==> config.mk <==
export PLATFORM = ihp-sg13g2
export DESIGN_NAME = axis_input_scheduler
export DESIGN_NICKNAME = d
export VERILOG_FILES = /design/src/rtl/axis_input_scheduler_pkg.sv /design/src/rtl/axis_input_scheduler_counter.sv /design/src/rtl/axis_input_scheduler.sv
export SDC_FILE = /design/constraint.sdc
export NUM_CORES = 1
export LEC_CHECK = 0
export ABC_CLOCK_PERIOD_IN_PS = 2900
export BUFFER_PORTS_ARGS = -buffer_cell sg13g2_buf_1
export CORE_MARGIN = 30
export CORE_UTILIZATION = 45
export DETAILED_ROUTE_END_ITERATION = 10
export GPL_TIMING_DRIVEN = 1
export HOLD_SLACK_MARGIN = 0.02
export PLACE_DENSITY = 0.67
export SETUP_SLACK_MARGIN = 0.4
export SLEW_MARGIN = 10
export SYNTH_ARGS = -nofsm -noshare
export SYNTH_HDL_FRONTEND = slang
export SYNTH_SLANG_ARGS = --single-unit
==> constraint.sdc <==
create_clock -name aclk -period 2.9 [get_ports aclk]
set_input_delay 0.29 -clock aclk [delete_from_list [all_inputs] [get_ports aclk]]
set_output_delay 0.29 -clock aclk [all_outputs]
set_load 0.05 [all_outputs]
==> src/rtl/axis_input_scheduler_pkg.sv <==
// Shared constants, field widths and state encoding for the conv input scheduler.
package axis_input_scheduler_pkg;

  localparam int unsigned BEATS_CONFIG_3X3_1 = 20;
  localparam int unsigned BEATS_CONFIG_1X1_1 = 8;
  localparam int unsigned KERNEL_W_MAX       = 3;
  localparam int unsigned IM_CIN_MAX         = 1024;
  localparam int unsigned IM_COLS_MAX        = 384;
  localparam int unsigned IM_BLOCKS_MAX      = 32;

  localparam int unsigned BK   = $clog2(KERNEL_W_MAX);
  localparam int unsigned BC   = $clog2(IM_CIN_MAX);
  localparam int unsigned BL   = $clog2(IM_COLS_MAX);
  localparam int unsigned BB   = $clog2(IM_BLOCKS_MAX);
  localparam int unsigned BCFG = $clog2(BEATS_CONFIG_3X3_1 + 1);

  typedef enum logic [1:0] {
    StIdle   = 2'd0,
    StConfig = 2'd1,
    StData   = 2'd2,
    StDone   = 2'd3
  } state_e;

endpackage

==> src/rtl/axis_input_scheduler_counter.sv <==
// Wrapping up-counter: clears on i_clr, advances on i_en, returns to 0 after reaching i_max.
module sched_wrap_counter #(
  parameter int unsigned Width = 8
) (
  input  logic             i_clk,
  input  logic             i_rst,
  input  logic             i_clr,
  input  logic             i_en,
  input  logic [Width-1:0] i_max,
  output logic [Width-1:0] o_cnt
);

  logic [Width-1:0] r_cnt;

  always_ff @(posedge i_clk) begin
    if (i_rst || i_clr) begin
      r_cnt <= '0;
    end else if (i_en) begin
      r_cnt <= (r_cnt == i_max) ? '0 : r_cnt + Width'(1);
    end
  end

  assign o_cnt = r_cnt;

endmodule

==> src/rtl/axis_input_scheduler.sv <==
// Per-layer input sequencer: CONFIG (weights only) then DATA (pixel/weight join) in
// block x col x cin order, with position flags for the conv engine.
module axis_input_scheduler
  import axis_input_scheduler_pkg::*;
(
  input  logic          aclk,
  input  logic          areset,
  output logic          s_cmd_tready,
  input  logic          s_cmd_tvalid,
  input  logic          s_cmd_is_1x1,
  input  logic [BK-1:0] s_cmd_kw_1,
  input  logic [BC-1:0] s_cmd_cin_1,
  input  logic [BL-1:0] s_cmd_cols_1,
  input  logic [BB-1:0] s_cmd_blocks_1,
  input  logic          pixels_valid,
  output logic          pixels_ready,
  input  logic          weights_valid,
  output logic          weights_ready,
  input  logic          m_tready,
  output logic          m_tvalid,
  output logic          m_tlast,
  output logic          m_is_config,
  output logic          m_is_top_block,
  output logic          m_is_bottom_block,
  output logic          m_is_cols_1_k2,
  output logic          m_is_cin_last,
  output logic          busy,
  output logic          done
);

  state_e r_state, w_state_d;

  logic            r_is_1x1;
  logic [BK-1:0]   r_kw_1;
  logic [BC-1:0]   r_cin_1;
  logic [BL-1:0]   r_cols_1;
  logic [BB-1:0]   r_blocks_1;

  logic [BCFG-1:0] w_cfg_cnt, w_cfg_max;
  logic [BC-1:0]   w_cin_cnt;
  logic [BL-1:0]   w_col_cnt, w_half, w_k2_thr;
  logic [BB-1:0]   w_blk_cnt;
  logic            w_cmd_fire, w_fire, w_cfg_en, w_cin_en, w_col_en, w_blk_en;
  logic            w_cfg_wrap, w_cin_wrap, w_col_wrap, w_blk_wrap, w_last, w_flag_en;

  assign w_cmd_fire = s_cmd_tready && s_cmd_tvalid;
  assign w_fire     = m_tvalid && m_tready;
  assign w_cfg_max  = r_is_1x1 ? BCFG'(BEATS_CONFIG_1X1_1) : BCFG'(BEATS_CONFIG_3X3_1);

  assign w_cfg_wrap = (w_cfg_cnt == w_cfg_max);
  assign w_cin_wrap = (w_cin_cnt == r_cin_1);
  assign w_col_wrap = (w_col_cnt == r_cols_1);
  assign w_blk_wrap = (w_blk_cnt == r_blocks_1);
  assign w_last     = w_cin_wrap && w_col_wrap && w_blk_wrap;

  assign w_cfg_en = w_fire && (r_state == StConfig);
  assign w_cin_en = w_fire && (r_state == StData);
  assign w_col_en = w_cin_en && w_cin_wrap;
  assign w_blk_en = w_col_en && w_col_wrap;

  sched_wrap_counter #(.Width(BCFG)) u_cfg_cnt (
    .i_clk (aclk),
    .i_rst (areset),
    .i_clr (w_cmd_fire),
    .i_en  (w_cfg_en),
    .i_max (w_cfg_max),
    .o_cnt (w_cfg_cnt)
  );

  sched_wrap_counter #(.Width(BC)) u_cin_cnt (
    .i_clk (aclk),
    .i_rst (areset),
    .i_clr (w_cmd_fire),
    .i_en  (w_cin_en),
    .i_max (r_cin_1),
    .o_cnt (w_cin_cnt)
  );

  sched_wrap_counter #(.Width(BL)) u_col_cnt (
    .i_clk (aclk),
    .i_rst (areset),
    .i_clr (w_cmd_fire),
    .i_en  (w_col_en),
    .i_max (r_cols_1),
    .o_cnt (w_col_cnt)
  );

  sched_wrap_counter #(.Width(BB)) u_blk_cnt (
    .i_clk (aclk),
    .i_rst (areset),
    .i_clr (w_cmd_fire),
    .i_en  (w_blk_en),
    .i_max (r_blocks_1),
    .o_cnt (w_blk_cnt)
  );

  always_ff @(posedge aclk) begin
    if (areset) begin
      r_state    <= StIdle;
      r_is_1x1   <= 1'b0;
      r_kw_1     <= '0;
      r_cin_1    <= '0;
      r_cols_1   <= '0;
      r_blocks_1 <= '0;
    end else begin
      r_state <= w_state_d;
      if (w_cmd_fire) begin
        r_is_1x1   <= s_cmd_is_1x1;
        r_kw_1     <= s_cmd_kw_1;
        r_cin_1    <= s_cmd_cin_1;
        r_cols_1   <= s_cmd_cols_1;
        r_blocks_1 <= s_cmd_blocks_1;
      end
    end
  end

  // Outputs are forced low while reset is held so nothing is popped from the pipes.
  always_comb begin
    w_state_d     = r_state;
    s_cmd_tready  = 1'b0;
    m_tvalid      = 1'b0;
    pixels_ready  = 1'b0;
    weights_ready = 1'b0;
    m_is_config   = 1'b0;
    busy          = 1'b0;
    done          = 1'b0;
    if (!areset) begin
      busy = (r_state != StIdle);
      unique case (r_state)
        StIdle: begin
          s_cmd_tready = 1'b1;
          if (s_cmd_tvalid) w_state_d = StConfig;
        end
        StConfig: begin
          m_tvalid      = weights_valid;
          weights_ready = m_tready;
          m_is_config   = 1'b1;
          if (weights_valid && m_tready && w_cfg_wrap) w_state_d = StData;
        end
        StData: begin
          m_tvalid      = pixels_valid && weights_valid;
          pixels_ready  = m_tready && weights_valid;
          weights_ready = m_tready && pixels_valid;
          if (pixels_valid && weights_valid && m_tready && w_last) w_state_d = StDone;
        end
        StDone: begin
          done      = 1'b1;
          w_state_d = StIdle;
        end
        default: w_state_d = StIdle;
      endcase
    end
  end

  // Trailing-column window: cols_1 - kw_1/2, clamped at zero for narrow images.
  assign w_half   = BL'(r_kw_1 >> 1);
  assign w_k2_thr = (r_cols_1 >= w_half) ? (r_cols_1 - w_half) : '0;

  assign w_flag_en         = m_tvalid && (r_state == StData);
  assign m_is_cin_last     = w_flag_en && w_cin_wrap;
  assign m_is_top_block    = w_flag_en && (w_blk_cnt == '0);
  assign m_is_bottom_block = w_flag_en && w_blk_wrap;
  assign m_is_cols_1_k2    = w_flag_en && (w_col_cnt >= w_k2_thr);
  assign m_tlast           = w_flag_en && w_last;

endmodule

### Word-level counts from Yosys, hierarchy flattened

Index checks and enable logic that the tools add are counted.

* muxes and demuxes: 23
* add/subtract/negate cells: 5
* $lt $le $gt $ge: 2
* equal/unequal tests: 10
* reductions and logical operators: 25

Operators by type and width (number)
* logical AND 1 bit: 20
* 2-to-1 mux 9 bit: 2
* 2-to-1 mux 5 bit: 3
* 2-to-1 mux 1 bit: 11
* adder 10 x 1 -> 10 bit (second input constant): 1
* adder 5 x 1 -> 5 bit (second input constant): 2
* equality test 10 bit: 1
* equality test 5 bit: 2
* 2-to-1 mux 10 bit: 1
* adder 9 x 1 -> 9 bit (second input constant): 1
* equality test 9 bit: 1
* greater-or-equal comparator 9 x 1 -> 1 bit: 1
* greater-or-equal comparator 9 bit: 1
* subtractor 9 x 1 -> 9 bit: 1
* one-hot mux 2 bit (4 select lines): 1
* 2-to-1 mux 2 bit: 3
* zero test 5 bit: 1
* equality test 2 bit (second input constant): 2
* inequality test 2 x 1 -> 1 bit (second input constant): 2
* one-hot mux 1 bit (2 select lines): 2
* AND reduction 3 bit: 1
* equality test 2 x 1 -> 1 bit (second input constant): 1
* zero test 2 bit: 1
* inequality test 2 bit (second input constant): 1
* 2 further kinds: 2

* register bits after elaboration: 58
* bits of input ports: 33

### Depth between registers and ports, before layout

Gate-level depths: netlist of run 1.

* depth after elaboration: 7
* gate-level depth with buffers: 11

### By module

From an unflattened synthesis of run 1, not the netlist that was laid out.

* cell total of the unflattened synthesis: 432
* area, all modules: 6718.7 um2

By module, submodules not included
* axis_input_scheduler: area an instance 3567.1 um2, seq. area each 1371.7 um2, instances 1, cells an instance 252
* sched_wrap_counter at u_blk_cnt ...: area an instance 544.3 um2, seq. area each 244.9 um2, instances 2, cells an instance 32
* sched_wrap_counter at u_cin_cnt: area an instance 1066.9 um2, seq. area each 489.9 um2, instances 1, cells an instance 63
* sched_wrap_counter at u_col_cnt: area an instance 996.1 um2, seq. area each 440.9 um2, instances 1, cells an instance 53

### Worst setup path before layout of run 1

OpenSTA, ideal clock, no wires.

* kind: register -> output
* from: register r_cols_1[0]
* to: output port m_tlast
* path slack: 1139 ps
* data arrival time: 1471 ps
* buffers on the path: 1
* cell stages (with the launch flop): 7
* path through: dfrbpq_1 -> buf_2 -> xor2_1 -> or3_1 -> or4_1 -> or2_1 -> nor4_1

* cells in the longest elaborated chain, start to end: 4

Ends and longest elaborated chain
* from (decl): line axis_input_scheduler.sv:36 `logic [BL-1:0] r_cols_1;`
* from (signal assigned): line axis_input_scheduler.sv:111 `r_cols_1 <= s_cmd_cols_1;`
* equality test 9 bit: line axis_input_scheduler.sv:52 `assign w_col_wrap = (w_col_cnt == r_cols_1);`
* logical AND 1 bit (2 in series): line axis_input_scheduler.sv:54 `assign w_last = w_cin_wrap && w_col_wrap && w_blk_wrap;`
* logical AND 1 bit: line axis_input_scheduler.sv:164 `assign m_tlast = w_flag_en && w_last;`
* to (decl): line axis_input_scheduler.sv:21 `output logic m_tlast,`

Every way passes these cells.

### Worst setup path after layout of run 1

* from: register r_state[1]
* to: output port m_is_cols_1_k2

* cells in the longest elaborated chain, start to end: 5
* elaborated cells between the ends (all ways): 6
* classes of those cells: 2 x eq/ne; 2 x mux; 2 x reduce/logical

Ends and longest elaborated chain
* from (decl): line axis_input_scheduler.sv:31 `state_e r_state, w_state_d;`
* from (signal assigned): line axis_input_scheduler.sv:99 `r_state <= StIdle;`
* from (signal assigned): line axis_input_scheduler.sv:106 `r_state <= w_state_d;`
* equality test 2 bit / equality test 2 x 1 -> 1 bit (equally long branches): line axis_input_scheduler.sv:129, axis_input_scheduler.sv:159
* one-hot mux 1 bit (2 select lines): line axis_input_scheduler.sv:129 `unique case (r_state)`
* 2-to-1 mux 1 bit: line axis_input_scheduler.sv:127 `if (!areset) begin`
* logical AND 1 bit *: line axis_input_scheduler.sv:159 `assign w_flag_en = m_tvalid && (r_state == StData);`
* logical AND 1 bit *: line axis_input_scheduler.sv:163 `assign m_is_cols_1_k2 = w_flag_en && (w_col_cnt >= w_k2_thr);`
* to (decl): line axis_input_scheduler.sv:25 `output logic m_is_cols_1_k2,`

Every way passes the cells marked *; elsewhere a longest branch is shown, timed or not.

==> flow_metrics.tcl, run 1 <==
set metrics [dict create \
    slew_headroom 0.848 \
    layout_commonest_cell "buf_1" \
    final_hold_viol_count 0 \
    track_usage 0.0490 \
    cts_buffers 17 \
    rsz0062_at_grt "no" \
    ys_types 33 \
    final_cell_mix "buf_1 (66), dfrbpq_1 (57), tiehi (57), nand2b_1 (44), o21ai_1 (40)" \
    fmax_mhz 485 \
    fin_cells 542 \
    postSynthCellCount 439 \
    worst_ir_drop_vdd_mv 6.81 \
    clk_path_buf_depth 2 \
    finalSetupViolations 0 \
    worstSetupEndpointType "output pin" \
    fin_nets 570 \
    crit_start "r_state[1]" \
    outcome "complete, but fails checks" \
    grt.overflow.total 0 \
    p_leak_nw 437 \
    reg2reg_to "u_col_cnt.o_cnt[7]" \
    antenna_left 0 \
    viasPerCell 5.42 \
    hold_ws_ns 0.116 \
    root_buffer "buf_4" \
    nFillCells 838 \
    io_pins 45 \
    startpoint_type "register" \
    r2r_setup_slack_ns 1.13 \
    multi_input_area_mm2 0.00322 \
    drt_iter0_markers 101 \
    cellPowerDensity_mw_per_mm2 257 \
    routed-via-count 2936 \
    cts_tree "done" \
    crit_arrival_ns 1.77 \
    grt_pass1_vias 3089 \
    avgSynthCellArea_um2 14.8 \
    dieWidth_um 180 \
    dieArea_mm2 0.0325 \
    setup_tns_ns 0 \
    drt-total-wl_um 11500 \
    required_ns 2.61 \
    fp-row-count 31 \
    diodes 0 \
    rr_worst_depth 7 \
    violations "fanout limit" \
    cts_setup_buffers 0 \
    initial_core_util 0.463 \
    firstDrtPassIters 4 \
    endpoint "m_is_cols_1_k2" \
    hpwl_um 9110 \
    finalClockSkew_ns 0.00498 \
    hp-class "input port to register" \
    r2r_start "r_state[1]" \
    drive_gt1_frac 0.0406 \
    cts_resized 0 \
    antenna_found_initial 0 \
    worstMarginPinSlew_ns 0.381 \
    seqCellArea_mm2 0.00279 \
    io_buffers 43 \
    yosys_warnings 1 \
    wire_per_inst_um 21.2 \
    fp.dieH_um 180 \
    netlist_area_mm2 0.00651 \
    grt_max_degree 17 \
    cts.sinks 57 \
    path_max_fanout 7 \
    gp_congestion 0.502 \
    cts.reportedPaths.clkPinSlew_ns 0.03 \
    finalCriticalPeriod_ns 2.06 \
    drv_slew 0 \
    post-route-util 0.529 \
    criticalPathCategory "register to output pin" \
    place_inst 518 \
    core_area_mm2 0.0141 \
    taps 0 \
    synth_seq_cells 57 \
    layout_worst_path_cycle_share 0.711 \
    syn_to_final_growth_pct 14.2 \
    grt_first_pass_wirelength_um 18700 \
    clock_latency_ns 0.33 \
    synth_top_flop_cell "dfrbpq_1" \
    cts_hold_buffers 0 \
    ys_seq_area_frac 0.429 \
    drv_fanout 1 \
    drv_cap 0 \
    drc 0 \
    htree_levels 4 \
]
## cells by family after synthesis
logic type / Yosys count / share of synthesized area
AOI/OAI and AO/OA: 78 / 0.116
xor gates and xnor gates: 43 / 0.0959
buffers and inverters: 60 / 0.0742
DFF: 57 / 0.429
muxes: 1 / 0.00279
other: 1 / 0.00112
and+or+nand+nor: 199 / 0.281
## registers in the layout, indices dropped and copies added, names as in the netlist, 2 cells and up
| name | count |
|---|---|
| r_state | 2 |
| r_cin_1 | 10 |
| u_col_cnt.o_cnt | 9 |
| u_blk_cnt.o_cnt | 5 |
| u_cin_cnt.o_cnt | 10 |
| r_cols_1 | 9 |
| u_cfg_cnt.o_cnt | 5 |
| r_blocks_1 | 5 |
## worst max-delay path, cell delays in order, from the launching register on
cell      delay [ns]
dfrbpq_1        0.24
nand3b_1        0.30
or2_1           0.27
a21oi_1         0.10
and4_1          0.18
a21oi_1         0.06
a21oi_1         0.07
buf_1           0.22
## how the worst min path moves through the flow
stage | from | cells after the start | slack [ns] | to
after global placement | r_cols_1[4] | 2 | 0.29 | r_cols_1[4]
after floorplan | r_blocks_1[0] | 2 | 0.29 | r_blocks_1[0]
final | s_cmd_cols_1[6] | 3 | 0.12 | r_cols_1[6]
after detailed placement | r_cols_1[3] | 2 | 0.30 | r_cols_1[3]
after CTS | s_cmd_cin_1[7] | 3 | 0.10 | r_cin_1[7]
after global routing | s_cmd_cols_1[6] | 3 | 0.09 | r_cols_1[6]
## synthesized netlist by cell type, drive strengths merged (6+ instances only)
library cell  instances  share of area
a21oi                25          0.035
and2                  7         0.0098
buf                  43          0.060
dfrbpq               57           0.43
inv                  17          0.014
nand2                32          0.036
nand2b               44          0.061
nand3                 8          0.011
nand3b                6          0.012
nand4                10          0.017
nor2                 40          0.045
nor2b                12          0.017
nor3                 14          0.021
nor4                 10          0.022
o21ai                40          0.056
xnor2                18          0.040
xor2                 25          0.056
## through the flow
step / setup slack, ns / power, mW / cell area, um2
CTS: 0.809 / 1.92 / 7430
floorplan: 1.14 / 1.23 / 6910
finish: 0.838 / 1.91 / 7430
global route: 0.691 / 1.98 / 7430
detailed placement: 0.939 / 1.26 / 7000
global placement: 0.954 / 1.26 / 7000
## report_power, final
part | switching, mW | internal [mW]
Combinational | 0.0855 | 0.0597
Clock | 0.233 | 0.421
Sequential | 0.0147 | 1.09
## area by class of cell
cell class                      count  share of cell area
Inverter                           17              0.0125
Clock inverter                      7             0.00513
Clock buffer                       17              0.0527
Timing Repair Buffer               66              0.0645
Sequential cell                    57               0.376
Tie cell                           57              0.0557
Multi-Input combinational cell    321               0.434
## per-layer routing
metal   vias up  part of all wire  GRT usage  routed length [um]
Metal5        -                 0          0                   0
Metal4        0            0.0082          0                  94
Metal3       22              0.40     0.0738                4550
Metal2     1268              0.60      0.128                6830
Metal1     1646                 -          -                   -
(Power assumes the default switching activity.)
==> run 2: changes to the inputs <==
Settings changed: ABC_AREA from default to 1, ABC_CLOCK_PERIOD_IN_PS 2900 to 2000, PLACE_DENSITY 0.67 to 0.68.
Clock period 2.9 ns to 2 ns, I/O delays scaled along.
==> run 2 against run 1 <==
Design area rose by 3.3%. Synthesized cell count decreased by 4.8%. First-iteration DRC count grew 31%. Flip-flop and latch count did not move. Sequential power up 44%. Critical path depth increased by 7. Clock skew is 0.0021 ns lower. Critical path type unchanged. The run still ends with fanout limit unresolved. Power increased by 46%. Core utilization up 6.4 points.
==> flow_metrics.tcl, run 2 <==
set metrics [dict create \
    layout_worst_path_cycle_share 0.898 \
    use_metal3 0.0693 \
    grt-busiest-layer "Metal2" \
    cts_tree "done" \
    drv_fanout 1 \
    synth_top_flop_cell "dfrbpq_1" \
    grt_use_metal4 0.00389 \
    ys_types 28 \
    htree_levels 4 \
    critical_path.max_stage_delay_ns 0.19 \
    final_hold_viol_count 0 \
    post-route-util 0.593 \
    clk_path_buf_depth 2 \
    dieWidth_um 175 \
    drive_gt1_frac 0.114 \
    grt_pass1_vias 3029 \
    fin_nets 609 \
    synth_common_cells "nand2_1 (66), dfrbpq_1 (57), inv_1 (56), nor2_1 (41), nor3_1 (34)" \
    synthTopCellsByArea "dfrbpq_1 (47%), nand2_1 (8.1%), xnor2_1 (5.4%)" \
    grt_first_pass_wirelength_um 18100 \
    worstSetupEndpointType "output pin" \
    drv_cap 0 \
    cellPowerDensity_mw_per_mm2 363 \
    slew_headroom 0.853 \
    yosysMostFrequentCell "nand2_1" \
    finalSetupViolations 0 \
    drc 0 \
    worst-path-buf-inv 3 \
    taps 0 \
    antenna_found_initial 0 \
    core_area_mm2 0.0130 \
    wire_per_inst_um 19.6 \
    io_pins 45 \
    crit_arrival_ns 1.60 \
    grt.metal2_usage 0.143 \
    fp-row-count 30 \
    fin_ws_ns 0.204 \
    netlist_area_mm2 0.00594 \
    hpwl_um 8520 \
    hp-class "input port to register" \
    startpoint_type "register" \
    violations "fanout limit" \
    totalPowerFinal_mw 2.78 \
    synth_top_cell_area_share 0.470 \
    avgSynthCellArea_um2 14.2 \
    layout_commonest_cell "nand2_1" \
    initial_core_util 0.459 \
    drt-total-wl_um 11400 \
    dp_slack_ns 0.364 \
    clock_latency_ns 0.33 \
    cts_buffers 17 \
    path_cells "inv_2, nand2_2, nor3_2, buf_1, nand2_2, nand2_2, nand3_1, nand2_1, nor2b_1, nand2_1, nand2_1, nand2_2, a21oi_2, buf_8" \
    dieArea_mm2 0.0306 \
    root_buffer "buf_4" \
    viasPerCell 5.18 \
    antenna_left 0 \
    outcome "complete, but fails checks" \
    firstDrtPassIters 4 \
    fmax_mhz 557 \
    cts.sinks 57 \
    drt_iter0_markers 132 \
    criticalPathCategory "register to output pin" \
    cp_slowest_cell "dfrbpq_2" \
    cts.reportedPaths.clkPinSlew_ns 0.03 \
    required_ns 1.80 \
    cp_top_family "simple AND/OR/NAND/NOR gates" \
    p_leak_nw 365 \
    final_cell_mix "nand2_1 (62), buf_1 (61), inv_1 (60), tiehi (57), dfrbpq_1 (52)" \
    diodes 0 \
    synth_seq_cells 57 \
    worst_ir_drop_vdd_mv 3.64 \
    syn_to_final_growth_pct 29.2 \
    gp_congestion 0.499 \
    yosys_warnings 1 \
    routed-via-count 3012 \
    yosys.area.top_type "dfrbpq_1" \
    path_max_fanout 4 \
    drv_slew 0 \
    io_buffers 43 \
    finalClockSkew_ns 0.00290 \
    postSynthCellCount 418 \
    ys_seq_area_frac 0.470 \
    worstMarginPinSlew_ns 0.369 \
    track_usage 0.0519 \
    finalCriticalPeriod_ns 1.80 \
    cpMostUsedCell "nand2_2" \
    grt_max_degree 17 \
    grt.overflow.total 0 \
    rsz0062_at_grt "yes" \
    setup_tns_ns 0 \
    fp.dieH_um 175 \
]
[run 2: cell count changes after synthesis, moves of 9 or more]
cell / previous run / this run
nand2_1: 32 / 66
inv_1: 17 / 56
nand2b_1: 44 / 5
buf_2: 18 / 4
nor3_1: 13 / 34
xor2_1: 25 / 9
o21ai_1: 40 / 29
nand3_1: 8 / 17
buf_1: 20 / 2
[run 2: cell families (layout without fill, tap and decap cells)]
group	count (synthesis)	in the layout	share of synthesized area
and+or+nand+nor	202	202	0.291
buffers and inverters	70	177	0.0733
AOI/OAI and AO/OA	57	57	0.0885
DFF	57	57	0.470
xor gates and xnor gates	31	31	0.0757
other	1	57	0.00122
[run 2: where the power goes]
group / internal (mW) / total [mW] / switching (mW)
Combinational: 0.0970 / 0.229 / 0.132
Clock: 0.612 / 0.951 / 0.339
Sequential: 1.59 / 1.60 / 0.0169
Total: 2.30 / 2.78 / 0.488
[run 2: area by class of cell]
class | instances | area, um2
tie cells | 57 | 414
multi-input cells | 290 | 2750
repair buffers | 91 | 925
flip-flops and latches | 57 | 2800
inverters | 62 | 361
clock buffers | 17 | 392
fillers | 721 | 5280
clock inverters | 7 | 38.1
[run 2: repair_timing]
action / in CTS / in global routing
pin swaps: 5 / 10
endpoints found under the hold margin: 21 / 2
resized for setup: 15 / 15
setup endpoints to repair: 3 / 7
hold buffers: 21 / 2
cloned: 0 / 0
setup buffers: 10 / 4
[run 2: per-stage QoR]
stage	area, um2	hold slack [ns]	cells
after floorplan	6350	0.280	474
after global routing	7680	0.0216	581
final	7680	0.0410	581
after detailed placement	6660	0.303	520
after CTS	7560	0.0210	575
after global placement	6660	0.292	520
[run 2: tightest hold or removal path, cell delays in order]
cell and delay (ns):
buf_1 0.05, nand2_1 0.04, o21ai_1 0.04
[run 2: path summary, 6_finish.rpt]
check        slack [ns]            endpoint       startpoint  cells after the start
max                0.20      m_is_cols_1_k2      r_cols_1[0]                     14
max reg2reg        0.54  u_col_cnt.o_cnt[5]       r_cin_1[8]                     11
min reg2reg        0.31       r_blocks_1[4]    r_blocks_1[4]                      2
min                0.04         r_cols_1[5]  s_cmd_cols_1[5]                      3
[run 2: routing by layer]
| metal | up-vias | routed length (um) |
|---|---|---|
| Metal5 | - | 0 |
| Metal4 | 0 | 501 |
| Metal3 | 86 | 4160 |
| Metal2 | 1274 | 6750 |
| Metal1 | 1652 | - |
==> run 3: changes to the inputs <==
Settings changed: CORE_MARGIN 30 to 25.
==> run 3 against run 2 <==
The run still ends with fanout limit unresolved. Flip-flop and latch count stayed put. Die area shrank 11%. Via count down 1.7%. Routed wire length is 3.4% lower. Global-route usage increased by 0.71 points. Critical path depth did not move. Power decreased by 0.21%. Core utilization is 0.80 points lower. Non-clock buffer count shrank 5. Worst hold slack got worse by 0.0088 ns. Final cell count is 0.86% lower. Clock power about the same. Largest cell class unchanged.
==> flow_metrics.tcl, run 3 (same netlist as run 2, synthesis figures left out) <==
set metrics [dict create \
    wl_metal4_um 255 \
    antenna_found_initial 0 \
    rr_worst_depth 13 \
    finalCriticalPeriod_ns 1.77 \
    track_usage 0.0590 \
    dieWidth_um 165 \
    p_leak_nw 369 \
    root_buffer "buf_4" \
    drv_slew 0 \
    path_max_fanout 4 \
    cts.reportedPaths.clkPinSlew_ns 0.03 \
    worst_ir_drop_vdd_mv 3.94 \
    diodes 0 \
    hold_ws_ns 0.0322 \
    syn_to_final_growth_pct 27.5 \
    cts_tree "done" \
    layout_worst_path_cycle_share 0.885 \
    drive_gt1_frac 0.106 \
    wire_per_inst_um 19.1 \
    io_pins 45 \
    final_cell_mix "nand2_1 (64), buf_1 (63), inv_1 (61), tiehi (57), dfrbpq_1 (53)" \
    cpMostUsedCell "nand2_1" \
    grt.metal2_usage 0.160 \
    worstSetupEndpointType "output pin" \
    setup_tns_ns 0 \
    htree_levels 4 \
    dieArea_mm2 0.0272 \
    grt-busiest-layer "Metal2" \
    grt.overflow.total 0 \
    io_buffers 43 \
    routed-via-count 2962 \
    core_area_mm2 0.0130 \
    fp-row-count 30 \
    grt_use_metal4 0 \
    layout_commonest_cell "nand2_1" \
    r2r_start "r_state[1]" \
    clk_path_buf_depth 2 \
    final_hold_viol_count 0 \
    finalSetupViolations 0 \
    fin_nets 604 \
    endpoint "m_is_cols_1_k2" \
    cts.sinks 57 \
    rsz0062_at_grt "yes" \
    drt_iter0_markers 160 \
    crit_arrival_ns 1.57 \
    worstMarginPinSlew_ns 0.361 \
    drt-metal2-wl_um 6450 \
    slew_headroom 0.856 \
    finalClockSkew_ns 0.00301 \
    gp_congestion 0.497 \
    hpwl_um 8310 \
    reg2reg_to "u_col_cnt.o_cnt[5]" \
    startpoint_type "register" \
    cts_buffers 17 \
    violations "fanout limit" \
    antenna_left 0 \
    critical_path.max_stage_delay_ns 0.19 \
    grt_max_degree 17 \
    fp.dieH_um 165 \
    taps 0 \
    r2r_setup_slack_ns 0.49 \
    clock_latency_ns 0.33 \
    metal3WireLength_um 4290 \
    criticalPathCategory "register to output pin" \
    drt-total-wl_um 11000 \
    fmax_mhz 565 \
    drv_fanout 1 \
    hp-class "input port to register" \
    crit_start "r_cols_1[0]" \
    cellPowerDensity_mw_per_mm2 367 \
    grt_pass1_vias 2999 \
    viasPerCell 5.14 \
    initial_core_util 0.459 \
    firstDrtPassIters 4 \
    grt_first_pass_wirelength_um 17900 \
    path_cells "inv_2, nand2_2, nor3_2, buf_2, nand3_1, nand2_1, nand3_1, nand2_1, nor2b_1, nand2_1, nand2_1, nand2_2, a21oi_2, buf_8" \
    required_ns 1.80 \
    drc 0 \
    outcome "complete, but fails checks" \
    drv_cap 0 \
    nFillCells 729 \
    use_metal3 0.0848 \
    cp_slowest_cell "dfrbpq_2" \
]
run 3: worst min path at each step:
stage          cells past startpoint          startpoint                 end  slack, ns
2_1_floorplan                      2  u_cfg_cnt.o_cnt[1]  u_cfg_cnt.o_cnt[1]       0.28
3_3_place_gp                       2  u_cfg_cnt.o_cnt[1]  u_cfg_cnt.o_cnt[1]       0.30
3_5_place_dp                       2  u_cfg_cnt.o_cnt[1]  u_cfg_cnt.o_cnt[1]       0.30
4_1_cts                            3     s_cmd_cols_1[8]         r_cols_1[8]       0.02
5_1_grt                            3      s_cmd_cin_1[0]          r_cin_1[0]       0.02
6_report                           3     s_cmd_cols_1[8]         r_cols_1[8]       0.03
run 3: area by class of cell:
class | count | area (um2) | area share
repair buffers | 86 | 829 | 0.109
clock inverters | 7 | 38.1 | 0.00503
clock buffers | 17 | 392 | 0.0517
tie cells | 57 | 414 | 0.0546
multi-input cells | 290 | 2740 | 0.362
inverters | 62 | 359 | 0.0474
flip-flops and latches | 57 | 2800 | 0.370
run 3: stage by stage:
step	area, um2	worst slack, ns	instances	util	total power [mW]
after floorplan	6350	0.409	474	-	1.75
after global placement	6670	0.379	521	0.515	1.80
after detailed placement	6670	0.364	521	0.515	1.80
after CTS	7430	0.208	566	0.574	2.79
after global routing	7580	0.0827	576	0.585	2.89
final	7580	0.231	576	0.585	2.78
run 3: metal layers:
layer | share of wire | vias up
Metal5 | 0.0015 | -
Metal4 | 0.023 | 2
Metal3 | 0.39 | 58
Metal2 | 0.59 | 1253
Metal1 | - | 1649
run 3: repair_timing:
item                       CTS  global route
resized for setup           15            10
hold endpoints to repair    13             4
gates cloned                 0             0
setup buffers                8             6
hold buffers                13             4
pin swaps                    5             6
setup endpoints to repair    3             9
run 3: report_power, final:
part,internal (mW),switching (mW)
Combinational,0.0922,0.130
Sequential,1.59,0.0162
Clock,0.612,0.340
Total,2.29,0.486
run 3: worst max-delay path, delay by kind of cell (launching register included):
family	cells	cell delay [ns]
DFF	1	0.19
AOI/OAI and AO/OA	1	0.07
and+or+nand+nor	10	0.73
buffers and inverters	3	0.26
